$ cat config.mk
export PLATFORM = ihp-sg13g2
export DESIGN_NAME = pc_sequencer
export DESIGN_NICKNAME = d
export VERILOG_FILES = /design/src/rtl/pc_seq_pkg.sv /design/src/rtl/br_resolve.sv /design/src/rtl/pc_sequencer.sv
export SDC_FILE = /design/constraint.sdc
export NUM_CORES = 1
export LEC_CHECK = 0
export BUFFER_PORTS_ARGS = -buffer_cell sg13g2_buf_1
export CORE_ASPECT_RATIO = 1.2
export CORE_UTILIZATION = 30
export DETAILED_ROUTE_END_ITERATION = 8
export GPL_TIMING_DRIVEN = 0
export MAX_ROUTING_LAYER = Metal4
export SYNTH_ARGS = -nofsm -noshare
export SYNTH_HDL_FRONTEND = slang
export SYNTH_HIERARCHICAL = 1
export SYNTH_SLANG_ARGS = --single-unit
$ cat constraint.sdc
create_clock -name clk -period 3.6 [get_ports clk]
set_input_delay 0.18 -clock clk [delete_from_list [all_inputs] [get_ports clk]]
set_output_delay 0.18 -clock clk [all_outputs]
set_load 0.005 [all_outputs]
$ cat src/rtl/pc_seq_pkg.sv
// Shared types and constants for the program-counter sequencer.
package pc_seq_pkg;

  localparam int PHASE_W = 2;

  localparam logic [31:0] DEF_RESET_VECTOR = 32'hBFC0_0000;
  localparam logic [31:0] DEF_EXC_VECTOR   = 32'hBFC0_0380;

  // Encodings 13..15 are unused and resolve as BR_NONE.
  typedef enum logic [3:0] {
    BR_NONE   = 4'd0,
    BR_J      = 4'd1,
    BR_JAL    = 4'd2,
    BR_JR     = 4'd3,
    BR_JALR   = 4'd4,
    BR_BEQ    = 4'd5,
    BR_BNE    = 4'd6,
    BR_BGEZ   = 4'd7,
    BR_BGEZAL = 4'd8,
    BR_BGTZ   = 4'd9,
    BR_BLEZ   = 4'd10,
    BR_BLTZ   = 4'd11,
    BR_BLTZAL = 4'd12
  } br_op_t;

endpackage

$ cat src/rtl/br_resolve.sv
// Combinational branch/jump resolution: taken flag, redirect target and link request.
module br_resolve
  import pc_seq_pkg::*;
(
  input  logic [3:0]  br_op,
  input  logic [31:0] rs,
  input  logic [31:0] rt,
  input  logic [15:0] imm16,
  input  logic [25:0] target26,
  input  logic [31:0] pc,
  output logic        taken,
  output logic [31:0] target,
  output logic        is_link
);

  logic [31:0] pc_plus4;
  logic [31:0] br_target;
  logic [31:0] j_target;
  logic        rs_neg;
  logic        rs_zero;

  assign pc_plus4  = pc + 32'd4;
  assign br_target = pc_plus4 + {{14{imm16[15]}}, imm16, 2'b00};
  assign j_target  = {pc_plus4[31:28], target26, 2'b00};
  // Signed compares against zero reduce to the sign bit and a zero test.
  assign rs_neg    = rs[31];
  assign rs_zero   = (rs == 32'd0);

  always_comb begin
    taken   = 1'b0;
    target  = br_target;
    is_link = 1'b0;
    case (br_op)
      BR_J:      begin taken = 1'b1; target = j_target; end
      BR_JAL:    begin taken = 1'b1; target = j_target; is_link = 1'b1; end
      BR_JR:     begin taken = 1'b1; target = rs; end
      BR_JALR:   begin taken = 1'b1; target = rs; is_link = 1'b1; end
      BR_BEQ:    taken = (rs == rt);
      BR_BNE:    taken = (rs != rt);
      BR_BGEZ:   taken = !rs_neg;
      BR_BGEZAL: begin taken = !rs_neg; is_link = 1'b1; end
      BR_BGTZ:   taken = !rs_neg && !rs_zero;
      BR_BLEZ:   taken = rs_neg || rs_zero;
      BR_BLTZ:   taken = rs_neg;
      BR_BLTZAL: begin taken = rs_neg; is_link = 1'b1; end
      default:   ;
    endcase
  end

endmodule

$ cat src/rtl/pc_sequencer.sv
// Multi-cycle program-counter sequencer: phase counter, PC/next-PC tracking,
// optional branch delay slot and exception redirect with EPC capture.
module pc_sequencer
  import pc_seq_pkg::*;
#(
  parameter logic [31:0] RESET_VECTOR = DEF_RESET_VECTOR,
  parameter logic [31:0] EXC_VECTOR   = DEF_EXC_VECTOR,
  parameter int          NUM_PHASES   = 3,
  parameter bit          DELAY_SLOT   = 1'b1
) (
  input  logic               clk,
  input  logic               rst,
  input  logic               stall,
  input  logic [3:0]         br_op,
  input  logic [31:0]        rs,
  input  logic [31:0]        rt,
  input  logic [15:0]        imm16,
  input  logic [25:0]        target26,
  input  logic               exc_req,
  output logic [31:0]        pc,
  output logic [PHASE_W-1:0] phase,
  output logic               commit,
  output logic               link_we,
  output logic [31:0]        link_data,
  output logic               in_delay_slot,
  output logic [31:0]        epc
);

  localparam logic [PHASE_W-1:0] COMMIT_PHASE = PHASE_W'(NUM_PHASES - 1);

  logic [PHASE_W-1:0] phase_q, phase_d;
  logic [31:0]        pc_q, pc_d;
  logic [31:0]        pc_next_q, pc_next_d;
  logic               ids_q, ids_d;
  logic [31:0]        epc_q, epc_d;

  logic               taken;
  logic [31:0]        target;
  logic               is_link;

  br_resolve u_br_resolve (
    .br_op    (br_op),
    .rs       (rs),
    .rt       (rt),
    .imm16    (imm16),
    .target26 (target26),
    .pc       (pc_q),
    .taken    (taken),
    .target   (target),
    .is_link  (is_link)
  );

  assign commit    = (phase_q == COMMIT_PHASE) && !stall;
  assign link_we   = commit && is_link && !exc_req;
  assign link_data = pc_q + (DELAY_SLOT ? 32'd8 : 32'd4);

  always_comb begin
    phase_d   = phase_q;
    pc_d      = pc_q;
    pc_next_d = pc_next_q;
    ids_d     = ids_q;
    epc_d     = epc_q;
    if (!stall) begin
      phase_d = (phase_q == COMMIT_PHASE) ? '0 : phase_q + 1'b1;
    end
    if (commit) begin
      if (exc_req) begin
        // Restart at the branch when the faulting instruction sits in its delay slot.
        pc_d      = EXC_VECTOR;
        pc_next_d = EXC_VECTOR + 32'd4;
        epc_d     = ids_q ? pc_q - 32'd4 : pc_q;
        ids_d     = 1'b0;
      end else if (DELAY_SLOT) begin
        pc_d      = pc_next_q;
        pc_next_d = taken ? target : pc_next_q + 32'd4;
        ids_d     = taken;
      end else begin
        pc_d      = taken ? target : pc_q + 32'd4;
        pc_next_d = pc_d + 32'd4;
        ids_d     = 1'b0;
      end
    end
  end

  always_ff @(posedge clk or negedge rst) begin
    if (!rst) begin
      phase_q   <= '0;
      pc_q      <= RESET_VECTOR;
      pc_next_q <= RESET_VECTOR + 32'd4;
      ids_q     <= 1'b0;
      epc_q     <= 32'd0;
    end else begin
      phase_q   <= phase_d;
      pc_q      <= pc_d;
      pc_next_q <= pc_next_d;
      ids_q     <= ids_d;
      epc_q     <= epc_d;
    end
  end

  assign pc            = pc_q;
  assign phase         = phase_q;
  assign in_delay_slot = ids_q;
  assign epc           = epc_q;

endmodule

==> impl_metrics.toml, run 1 <==
[status]
status = "finished with violations"
failed_checks = "fanout limit"

[min_path]
hold_depth = 3
holdPathEnd = "phase[0]"
hold_start = "stall"
hp-class = "primary input to flip-flop"

[layout]
drive_gt1_frac = 0.04209
fin_nets = 1766
fin_cells = 1663
n_antenna_cell = 0
area_delta_synth_final_pct = 17.26

[timing]
drv_fanout = 1
period_share = 0.9261
rsz0062_at_grt = "true"
clock_skew_ns = 0.006197
drv_slew = 0
layout_setup_ws_ns = 0.2661
fin_crit_ns = 3.334
setup_viol = 0
tightest_slew_ns = 0.5415
hold_viol = 0
whs_ns = 0.08179
timing.fmax_mhz = 300.0
relSlewSlack = 0.7840

[setup_path]
cpMaxStageDelayCell = "dfrbpq_1"
critical-path-top-delay-family = "compound AO/OA/AOI/OAI gates"
crit_path_max_fanout = 8
cp_common_cell = "o21ai_1"
cpPeakStageDelay_ns = 0.29
worstSetupStartpointType = "flip-flop"
worst_r2r_path_depth = 20
crit_arrival_ns = 3.50
r2r_setup_slack_ns = 0.27
path_cells = "buf_4 -> and3_2 -> buf_8 -> buf_1 -> nand3_1 -> xnor2_1 -> a21o_1 -> a221oi_1 -> buf_2 -> o21ai_1 -> o21ai_1 -> nand3_1 -> a22oi_1 -> nor4_1 -> o21ai_1 -> mux2_1 -> o21ai_1 -> nand3_1 -> and2_1 -> a22oi_1"
path_buf_inv = 4
crit-reg2reg-launch = "pc[2]"
critPathRequiredTime_ns = 3.76
worstReg2RegEnd = "pc_next_q[30]"
crit_type = "flip-flop to flip-flop"
cp-end-kind = "flip-flop"

[clocking]
cts_buffers = 17
clockBufferDepth = 2
cts_sinks = 99
htree_levels = 4
cts_tree = "done"
cts.clk_slew.worst_paths_ns = 0.03
clk_latency_ns = 0.30
cts_root_buffer = "buf_8"
cts_resized = 0

[synthesis]
synth_xor_area_frac = 0.1226
synth_top_area_cell = "dfrbpq_1"
synth_seq_cells = 99
synth_comb_area_leader = "simple AND/OR/NAND/NOR gates"
synth_common_cells = "o21ai_1, nand2_1, dfrbpq_1, buf_1, xnor2_1"
yosysWarnings = 4
yosysUniqueCellTypes = 38
yosysSeqAreaShare = 0.2805
synth_area_per_cell_um2 = 12.95
synthFlopType = "dfrbpq_1"
muxShareOfSynthArea = 0.01889
synth_top_area_frac = 0.2805
synth_area_um2 = 17290
syn-num-nets = 1449
synth_area_leaders = "dfrbpq_1, o21ai_1, xnor2_1"
netlist_instances = 1335
synth_compound_area_frac = 0.1806
synth-simple-area-share = 0.3031
yosysMostFrequentCell = "o21ai_1"

[route]
num_vias = 11200
wl_metal2_mm = 26.28
wl_per_cell_um = 33.18
wl_metal3_mm = 25.52
first_iter_violations = 893
drcViolationCount = 0
ant_nets = 0
via_per_inst = 6.735
drt-pass1-iter-count = 5
totalWireLength_mm = 55.17
wl_metal4_mm = 3.378

[placed_design]
port_buffers = 205
dp_hpwl_mm = 46.75
dp_cells = 1627
pre_cts_ws_ns = 0.1745
place_congestion = 0.7216

[floorplan]
io_pins = 215
coreArea_um2 = 57090
die_area_um2 = 75730
taps = 0
die_y_um = 298.0
core.rowCount = 69
floorplan.initialDensity = 0.3029
die_w_um = 254.2

[flow_run]
timing.max_cap.violations = 0

[global_routing]
grt_overflow = 0
grt.total_usage = 0.1294
grt_pass1_vias = 10810
grt_start_max_net_pins = 17
grt_pass1_wl_mm = 80.50
antenna_found_initial = 0

[power]
powerDensity_nw_per_um2 = 305.1
p_leak_uw = 2.377
peakVddDrop_mv = 4.472
-- cell type report --
cell class / instances / area [um^2]
Inverter: 60 / 330.2
Timing Repair Buffer: 298 / 2165
Clock inverter: 13 / 70.76
Clock buffer: 17 / 749.3
Multi-Input combinational cell: 1049 / 10810
Sequential cell: 99 / 4850
Fill cell: 3825 / 36810
Buffer: 127 / 1299
-- stage by stage --
| step | setup TNS [ns] | utilization | instance area (um^2) | total power (uW) |
|---|---|---|---|---|
| after detailed placement | 0 | 0.3400 | 19410 | 5157 |
| after CTS | 0 | 0.3543 | 20230 | 6189 |
| after global routing | -0.02417 | 0.3551 | 20270 | 6556 |
| after global placement | 0 | 0.3289 | 18780 | 5037 |
| after floorplan | 0 | - | 17290 | 4133 |
| final | 0 | 0.3551 | 20270 | 6186 |
-- per-layer routing --
metal | vias up | GRT usage | part of all wire
Metal1 | 5387 | - | -
Metal2 | 5293 | 0.2289 | 0.48
Metal3 | 521 | 0.1518 | 0.46
Metal4 | 0 | 0.001256 | 0.061
Metal5 | - | - | 0
-- how the worst max path moves through the flow --
stage,slack (ns),startpoint,cells past startpoint,to
finish,0.27,pc[2],20,pc_next_q[30]
global route,-0.02,pc[2],20,pc_next_q[30]
CTS,0.13,pc[2],19,pc_next_q[30]
detailed placement,0.17,pc[2],19,pc_next_q[30]
global placement,0.33,pc[2],18,pc_next_q[30]
floorplan,0.94,pc[4],19,pc_next_q[28]
-- sequential cells by signal (all words and copies together), names as in the netlist --
name and cells:
epc 32, pc 32, pc_next_q 32, phase 2, in_delay_slot 1
-- where the power goes --
group	total [uW]	switching, uW	internal [uW]
Combinational	2700	1550	1150
Sequential	2460	324	2140
Clock	1030	348	676
Total	6190	2220	3960
-- layout by cell type (no fill, tap or decap), types with 12 or more instances in the layout --
master and count:
nand3_1 67, mux2_1 18, buf_16 17, nand4_1 36, dfrbpq_1 99, a21o_1 30, xor2_1 57, a22oi_1 48
inv_1 71, buf_1 388, nand2b_1 27, xnor2_1 89, nand2_1 147, and3_1 14, and2_1 31, a21oi_1 59
or2_1 19, nor4_1 44, buf_8 17, o21ai_1 157, buf_2 12, nor3_1 51, a221oi_1 17, nor2_1 75
nor2b_1 15
-- kinds of logic after synthesis --
logic type / count (synthesis)
compound gates: 312
xor+xnor: 146
buf+inv: 187
flops: 99
mux: 18
simple gates: 573
-- worst register-to-register path: cells and delay by family (launching register included) --
kind	cells	stage delay [ns]
flops	1	0.29
buf+inv	4	0.55
compound gates	8	1.18
xor+xnor	1	0.16
simple gates	6	0.83
mux	1	0.19
-- what timing repair did --
action | 4_1_cts | 5_1_grt
setup buffers | 0 | 6
endpoints found under the setup margin | 0 | 8
hold buffers | 0 | 0
No activity file was read; power rests on OpenSTA's default activity.
==> run 2: changes to the inputs <==
--- a/config.mk
+++ b/config.mk
@@ -11,6 +11,7 @@
 export DETAILED_ROUTE_END_ITERATION = 8
 export GPL_TIMING_DRIVEN = 0
 export MAX_ROUTING_LAYER = Metal4
+export RECOVER_POWER = 50
 export SYNTH_ARGS = -nofsm -noshare
 export SYNTH_HDL_FRONTEND = slang
 export SYNTH_HIERARCHICAL = 1
==> impl_metrics.toml, run 2 (synthesis results as in run 1) <==
[power]
powerDensity_nw_per_um2 = 304.9
peakVddDrop_mv = 4.463
p_switching_uw = 2222
p_leak_uw = 2.378
clkPwrFrac = 0.166
p_sw_frac = 0.3598
p_int_uw = 3951
p_seq_frac = 0.398
power_frac_comb = 0.436

[timing]
timing.fmax_mhz = 300.0
whs_ns = 0.08174
period_share = 0.9258
drv_fanout = 1
relSlewSlack = 0.7840
hold_viol = 0
drv_slew = 0
tightest_slew_ns = 0.5415
clock_skew_ns = 0.006197
setup_viol = 0
final.setup.tns_ns = 0
fin_crit_ns = 3.333
rsz0062_at_grt = "true"

[route]
via_per_inst = 6.738
ant_nets = 0
wl_metal3_mm = 25.50
wl_metal2_mm = 26.31
totalWireLength_mm = 55.17
wl_per_cell_um = 33.17
drcViolationCount = 0
wl_metal4_mm = 3.358
first_iter_violations = 890
drt-pass1-iter-count = 5
num_vias = 11210

[min_path]
hp-class = "primary input to flip-flop"
holdPathEnd = "phase[0]"
hold_depth = 3
hold_start = "stall"

[setup_path]
worstReg2RegEnd = "pc_next_q[30]"
cpPeakStageDelay_ns = 0.29
worstSetupStartpointType = "flip-flop"
crit_arrival_ns = 3.50
cpMaxStageDelayCell = "dfrbpq_1"
cp-end-kind = "flip-flop"
critPathRequiredTime_ns = 3.76
critical-path-top-delay-family = "compound AO/OA/AOI/OAI gates"
crit_path_max_fanout = 8
path_buf_inv = 4
path_cells = "buf_4 -> and3_2 -> buf_8 -> buf_1 -> nand3_1 -> xnor2_1 -> a21o_1 -> a221oi_1 -> buf_2 -> o21ai_1 -> o21ai_1 -> nand3_1 -> a22oi_1 -> nor4_1 -> o21ai_1 -> mux2_1 -> o21ai_1 -> nand3_1 -> and2_1 -> a22oi_1"
r2r_setup_slack_ns = 0.27
crit-reg2reg-launch = "pc[2]"
worst_r2r_path_depth = 20
crit_type = "flip-flop to flip-flop"
cp_common_cell = "o21ai_1"

[clocking]
clk_latency_ns = 0.30
cts_resized = 0
ctsHoldBuffers = 0
htree_levels = 4
cts.clk_slew.worst_paths_ns = 0.03
cts_buffers = 17
cts_root_buffer = "buf_8"
cts_setup_buffers = 0
clockBufferDepth = 2
cts_tree = "done"
cts_sinks = 99

[floorplan]
floorplan.initialDensity = 0.3029
coreArea_um2 = 57090
taps = 0
core.rowCount = 69
io_pins = 215
die_w_um = 254.2
die_y_um = 298.0
die_area_um2 = 75730

[layout]
regArea_um2 = 4850
layout_commonest_cell = "buf_1"
fin_nets = 1766
final_core_util = 0.3548
area_delta_synth_final_pct = 17.16
fin_area_um2 = 20260
fin_cells = 1663
n_antenna_cell = 0
layout_common_cells = "buf_1, o21ai_1, nand2_1"
multi_input_area_um2 = 10810
fillers = 3826
drive_gt1_frac = 0.04089

[global_routing]
grt_pass1_wl_mm = 80.50
grt_overflow = 0
grt_start_max_net_pins = 17
grt.total_usage = 0.1294
antenna_found_initial = 0
grt_pass1_vias = 10810

[placed_design]
dp_cells = 1627
port_buffers = 205
dp_hpwl_mm = 46.75
place_congestion = 0.7216
post_dp_cell_area_um2 = 19410

[status]
status = "finished with violations"
failed_checks = "fanout limit"

[flow_run]
timing.max_cap.violations = 0
-- run 2: cell types whose count changed in the layout (fill, tap and decap cells not counted) --
cell	previous run	this run
buf_1	388	389
buf_8	17	16
inv_1	71	72
inv_2	2	1
-- run 2: worst max-delay path by stage --
stage / endpoint / from / depth (start not counted) / slack [ns]
finish: pc_next_q[30] / pc[2] / 20 / 0.27
global route: pc_next_q[30] / pc[2] / 20 / -0.02
CTS: pc_next_q[30] / pc[2] / 19 / 0.13
detailed placement: pc_next_q[30] / pc[2] / 19 / 0.17
global placement: pc_next_q[30] / pc[2] / 18 / 0.33
floorplan: pc_next_q[28] / pc[4] / 19 / 0.94
-- run 2: power groups by stage --
| stage | sequential [uW] | combinational [uW] | clock, uW |
|---|---|---|---|
| final | 2460 | 2690 | 1030 |
| after global routing | 2510 | 2970 | 1070 |
| after CTS | 2460 | 2700 | 1030 |
| after detailed placement | 2470 | 2680 | 0 |
| after global placement | 2490 | 2550 | 0 |
| after floorplan | 2350 | 1780 | 0 |
-- run 2: layout make-up --
type	instances	share of cell area
sequential	99	0.2394
clock inverter	13	0.003493
buffer	127	0.06333
clock buffer	17	0.03699
timing repair buffer	298	0.1069
inverter	60	0.01621
multi-input combinational	1049	0.5337
-- run 2: worst min-delay path, stage by stage --
cell     delay (ns)
buf_1          0.08
nand2_1        0.05
o21ai_1        0.04
-- run 2: per-stage QoR --
step                      power, uW  worst slack [ns]
after global placement         5037            0.3329
after global routing           6546          -0.02417
after CTS                      6189            0.1311
after floorplan                4133            0.9369
after detailed placement       5157            0.1745
final                          6176            0.2671
-- run 2: per-layer routing --
layer / GRT usage / vias to the layer above / share of wire
Metal3: 0.1518 / 521 / 0.46
Metal1: - / 5388 / -
Metal4: 0.001256 / 0 / 0.061
Metal5: - / - / 0
Metal2: 0.2289 / 5296 / 0.48
==> run 3: changes to the inputs <==
--- a/config.mk
+++ b/config.mk
@@ -5,8 +5,10 @@
 export SDC_FILE = /design/constraint.sdc
 export NUM_CORES = 1
 export LEC_CHECK = 0
+export ABC_AREA = 1
 export BUFFER_PORTS_ARGS = -buffer_cell sg13g2_buf_1
 export CORE_ASPECT_RATIO = 1.2
+export CORE_MARGIN = 20
 export CORE_UTILIZATION = 30
 export DETAILED_ROUTE_END_ITERATION = 8
 export GPL_TIMING_DRIVEN = 0
==> impl_metrics.toml, run 3 <==
[status]
status = "finished with violations"
failed_checks = "fanout limit, setup timing"

[route]
first_iter_violations = 618
num_vias = 9221
totalWireLength_mm = 45.16
wl_per_cell_um = 29.99
drcViolationCount = 0
via_per_inst = 6.123
ant_nets = 0
drt-pass1-iter-count = 6

[synthesis]
synthFlopType = "dfrbpq_1"
synth_seq_cells = 99
yosysMostFrequentCell = "nand2_1"
yosysUniqueCellTypes = 31
synth_common_cells = "nand2_1, inv_1, o21ai_1, nor2_1, dfrbpq_1"
synth_area_um2 = 14250
netlist_instances = 1139
synth-simple-area-share = 0.2898
synth_compound_area_frac = 0.1717
synth_xor_area_frac = 0.1141
synth_top_area_frac = 0.3403
muxShareOfSynthArea = 0.002547
yosysSeqAreaShare = 0.3403
synth_area_per_cell_um2 = 12.51
synth_comb_area_leader = "simple AND/OR/NAND/NOR gates"
yosysWarnings = 4
synth_top_area_cell = "dfrbpq_1"
synth_area_leaders = "dfrbpq_1, nand2_1, xnor2_1"
syn-num-nets = 1253

[floorplan]
core.rowCount = 62
die_w_um = 239.0
die_area_um2 = 66620
io_pins = 215
taps = 0
die_y_um = 278.8
coreArea_um2 = 46570
floorplan.initialDensity = 0.3060

[setup_path]
worstReg2RegEnd = "pc_next_q[12]"
critPathRequiredTime_ns = 3.78
cp_common_cell = "buf_1"
cpPeakStageDelay_ns = 0.21
path_buf_inv = 25
worst_r2r_path_depth = 41
cp-end-kind = "flip-flop"
worstSetupStartpointType = "flip-flop"
cpMaxStageDelayCell = "dfrbpq_2"
crit_arrival_ns = 3.86
crit_path_max_fanout = 6
r2r_setup_slack_ns = -0.07
crit-reg2reg-launch = "pc[2]"
crit_type = "flip-flop to flip-flop"
cp.depth = 41
critical-path-top-delay-family = "buffers and inverters"

[timing]
clock_skew_ns = 0.006481
period_share = 1.021
rsz0062_at_grt = "true"
hold_viol = 0
layout_setup_ws_ns = -0.07437
final.setup.tns_ns = -0.07437
fin_crit_ns = 3.674
timing.fmax_mhz = 272.2
setup_viol = 1
tightest_slew_ns = 0.2979
whs_ns = 0.09026
drv_fanout = 1
drv_slew = 0
relSlewSlack = 0.8812

[placed_design]
pre_cts_ws_ns = -0.07353
place_congestion = 0.7482
dp_hpwl_mm = 37.64
dp_cells = 1407
port_buffers = 213

[layout]
n_antenna_cell = 0
drive_gt1_frac = 0.07304
fin_cells = 1506
layout_common_cells = "buf_1, nand2_1, inv_1"
area_delta_synth_final_pct = 24.02
final_core_util = 0.3795
fin_nets = 1609
layout_commonest_cell = "buf_1"

[global_routing]
grt_pass1_wl_mm = 63.24
antenna_found_initial = 0
grt_start_max_net_pins = 17
grt_overflow = 0
grt.total_usage = 0.1180
grt_pass1_vias = 8636

[clocking]
cts.clk_slew.worst_paths_ns = 0.03
clockBufferDepth = 2
htree_levels = 4
cts_buffers = 17
cts_tree = "done"
ctsHoldBuffers = 0
cts_sinks = 99
clk_latency_ns = 0.30
cts_root_buffer = "buf_8"

[power]
powerDensity_nw_per_um2 = 328.2
peakVddDrop_mv = 7.987
p_leak_uw = 1.861

[min_path]
holdPathEnd = "phase[1]"
hold_start = "stall"
hp-class = "primary input to flip-flop"
hold_depth = 3

[flow_run]
timing.max_cap.violations = 0
[run 3: cell types whose count changed after synthesis, moves of 25 or more]
cell     before  now
nor4_1       44   17
inv_1        58  140
o21ai_1     157  104
nand2_1     147  187
buf_1        91   37
nor3_1       51   14
nor2_1       75  100
[run 3: cell families (layout without fill, tap and decap cells)]
logic type                count (synthesis)  in the layout
muxes                                     2              2
DFF                                      99             99
xor gates and xnor gates                112            112
and+or+nand+nor                         488            488
buffers and inverters                   187            554
AOI/OAI and AO/OA                       251            251
[run 3: final cells by class]
class                      instances  area, um^2
multi-input combinational        853        8363
sequential                        99        4855
inverter                         145       809.2
buffer                            42       362.9
clock inverter                    13       70.76
clock buffer                      17       749.3
timing repair buffer             337        2466
fill                            3131       28900
[run 3: how the worst max path moves through the flow]
| stage | startpoint | to | slack [ns] |
|---|---|---|---|
| after floorplan | pc[2] | pc_next_q[31] | 0.52 |
| after global placement | pc[3] | pc_next_q[31] | 0.06 |
| after detailed placement | pc[3] | pc_next_q[31] | -0.07 |
| after CTS | pc[2] | pc_next_q[31] | 0.03 |
| after global routing | pc[2] | pc_next_q[12] | -0.26 |
| final | pc[2] | pc_next_q[12] | -0.07 |
[run 3: timing repair]
action,4_1_cts,5_1_grt
setup buffers,2,69
gates cloned,0,0
pin swaps,2,45
setup endpoints to repair,5,13
gates resized for setup,1,44
[run 3: power by group]
| group | internal (uW) | switching (uW) |
|---|---|---|
| clock | 676 | 351 |
| combinational | 949 | 1350 |
| sequential | 2160 | 315 |
[run 3: stage by stage]
stage	instance area, um^2	total power [uW]
2_1_floorplan	14250	3738
3_3_place_gp	15800	4523
3_5_place_dp	16200	4593
4_1_cts	17030	5639
5_1_grt	17680	6167
6_report	17680	5802
[run 3: worst reg2reg max path: cells and delay by family, from the launching register on]
family | cells | stage delay [ns]
DFF | 1 | 0.21
buffers and inverters | 25 | 1.80
xor gates and xnor gates | 2 | 0.26
and+or+nand+nor | 11 | 1.08
AOI/OAI and AO/OA | 3 | 0.20
[run 3: routing by layer]
layer,vias up,share of wire,routed length [um],GRT usage
Metal2,4309,0.50,22410,0.2107
Metal4,0,0.056,2546,0.002892
Metal3,345,0.45,20210,0.1354
Metal5,-,0,0,-
Metal1,4567,-,-,-
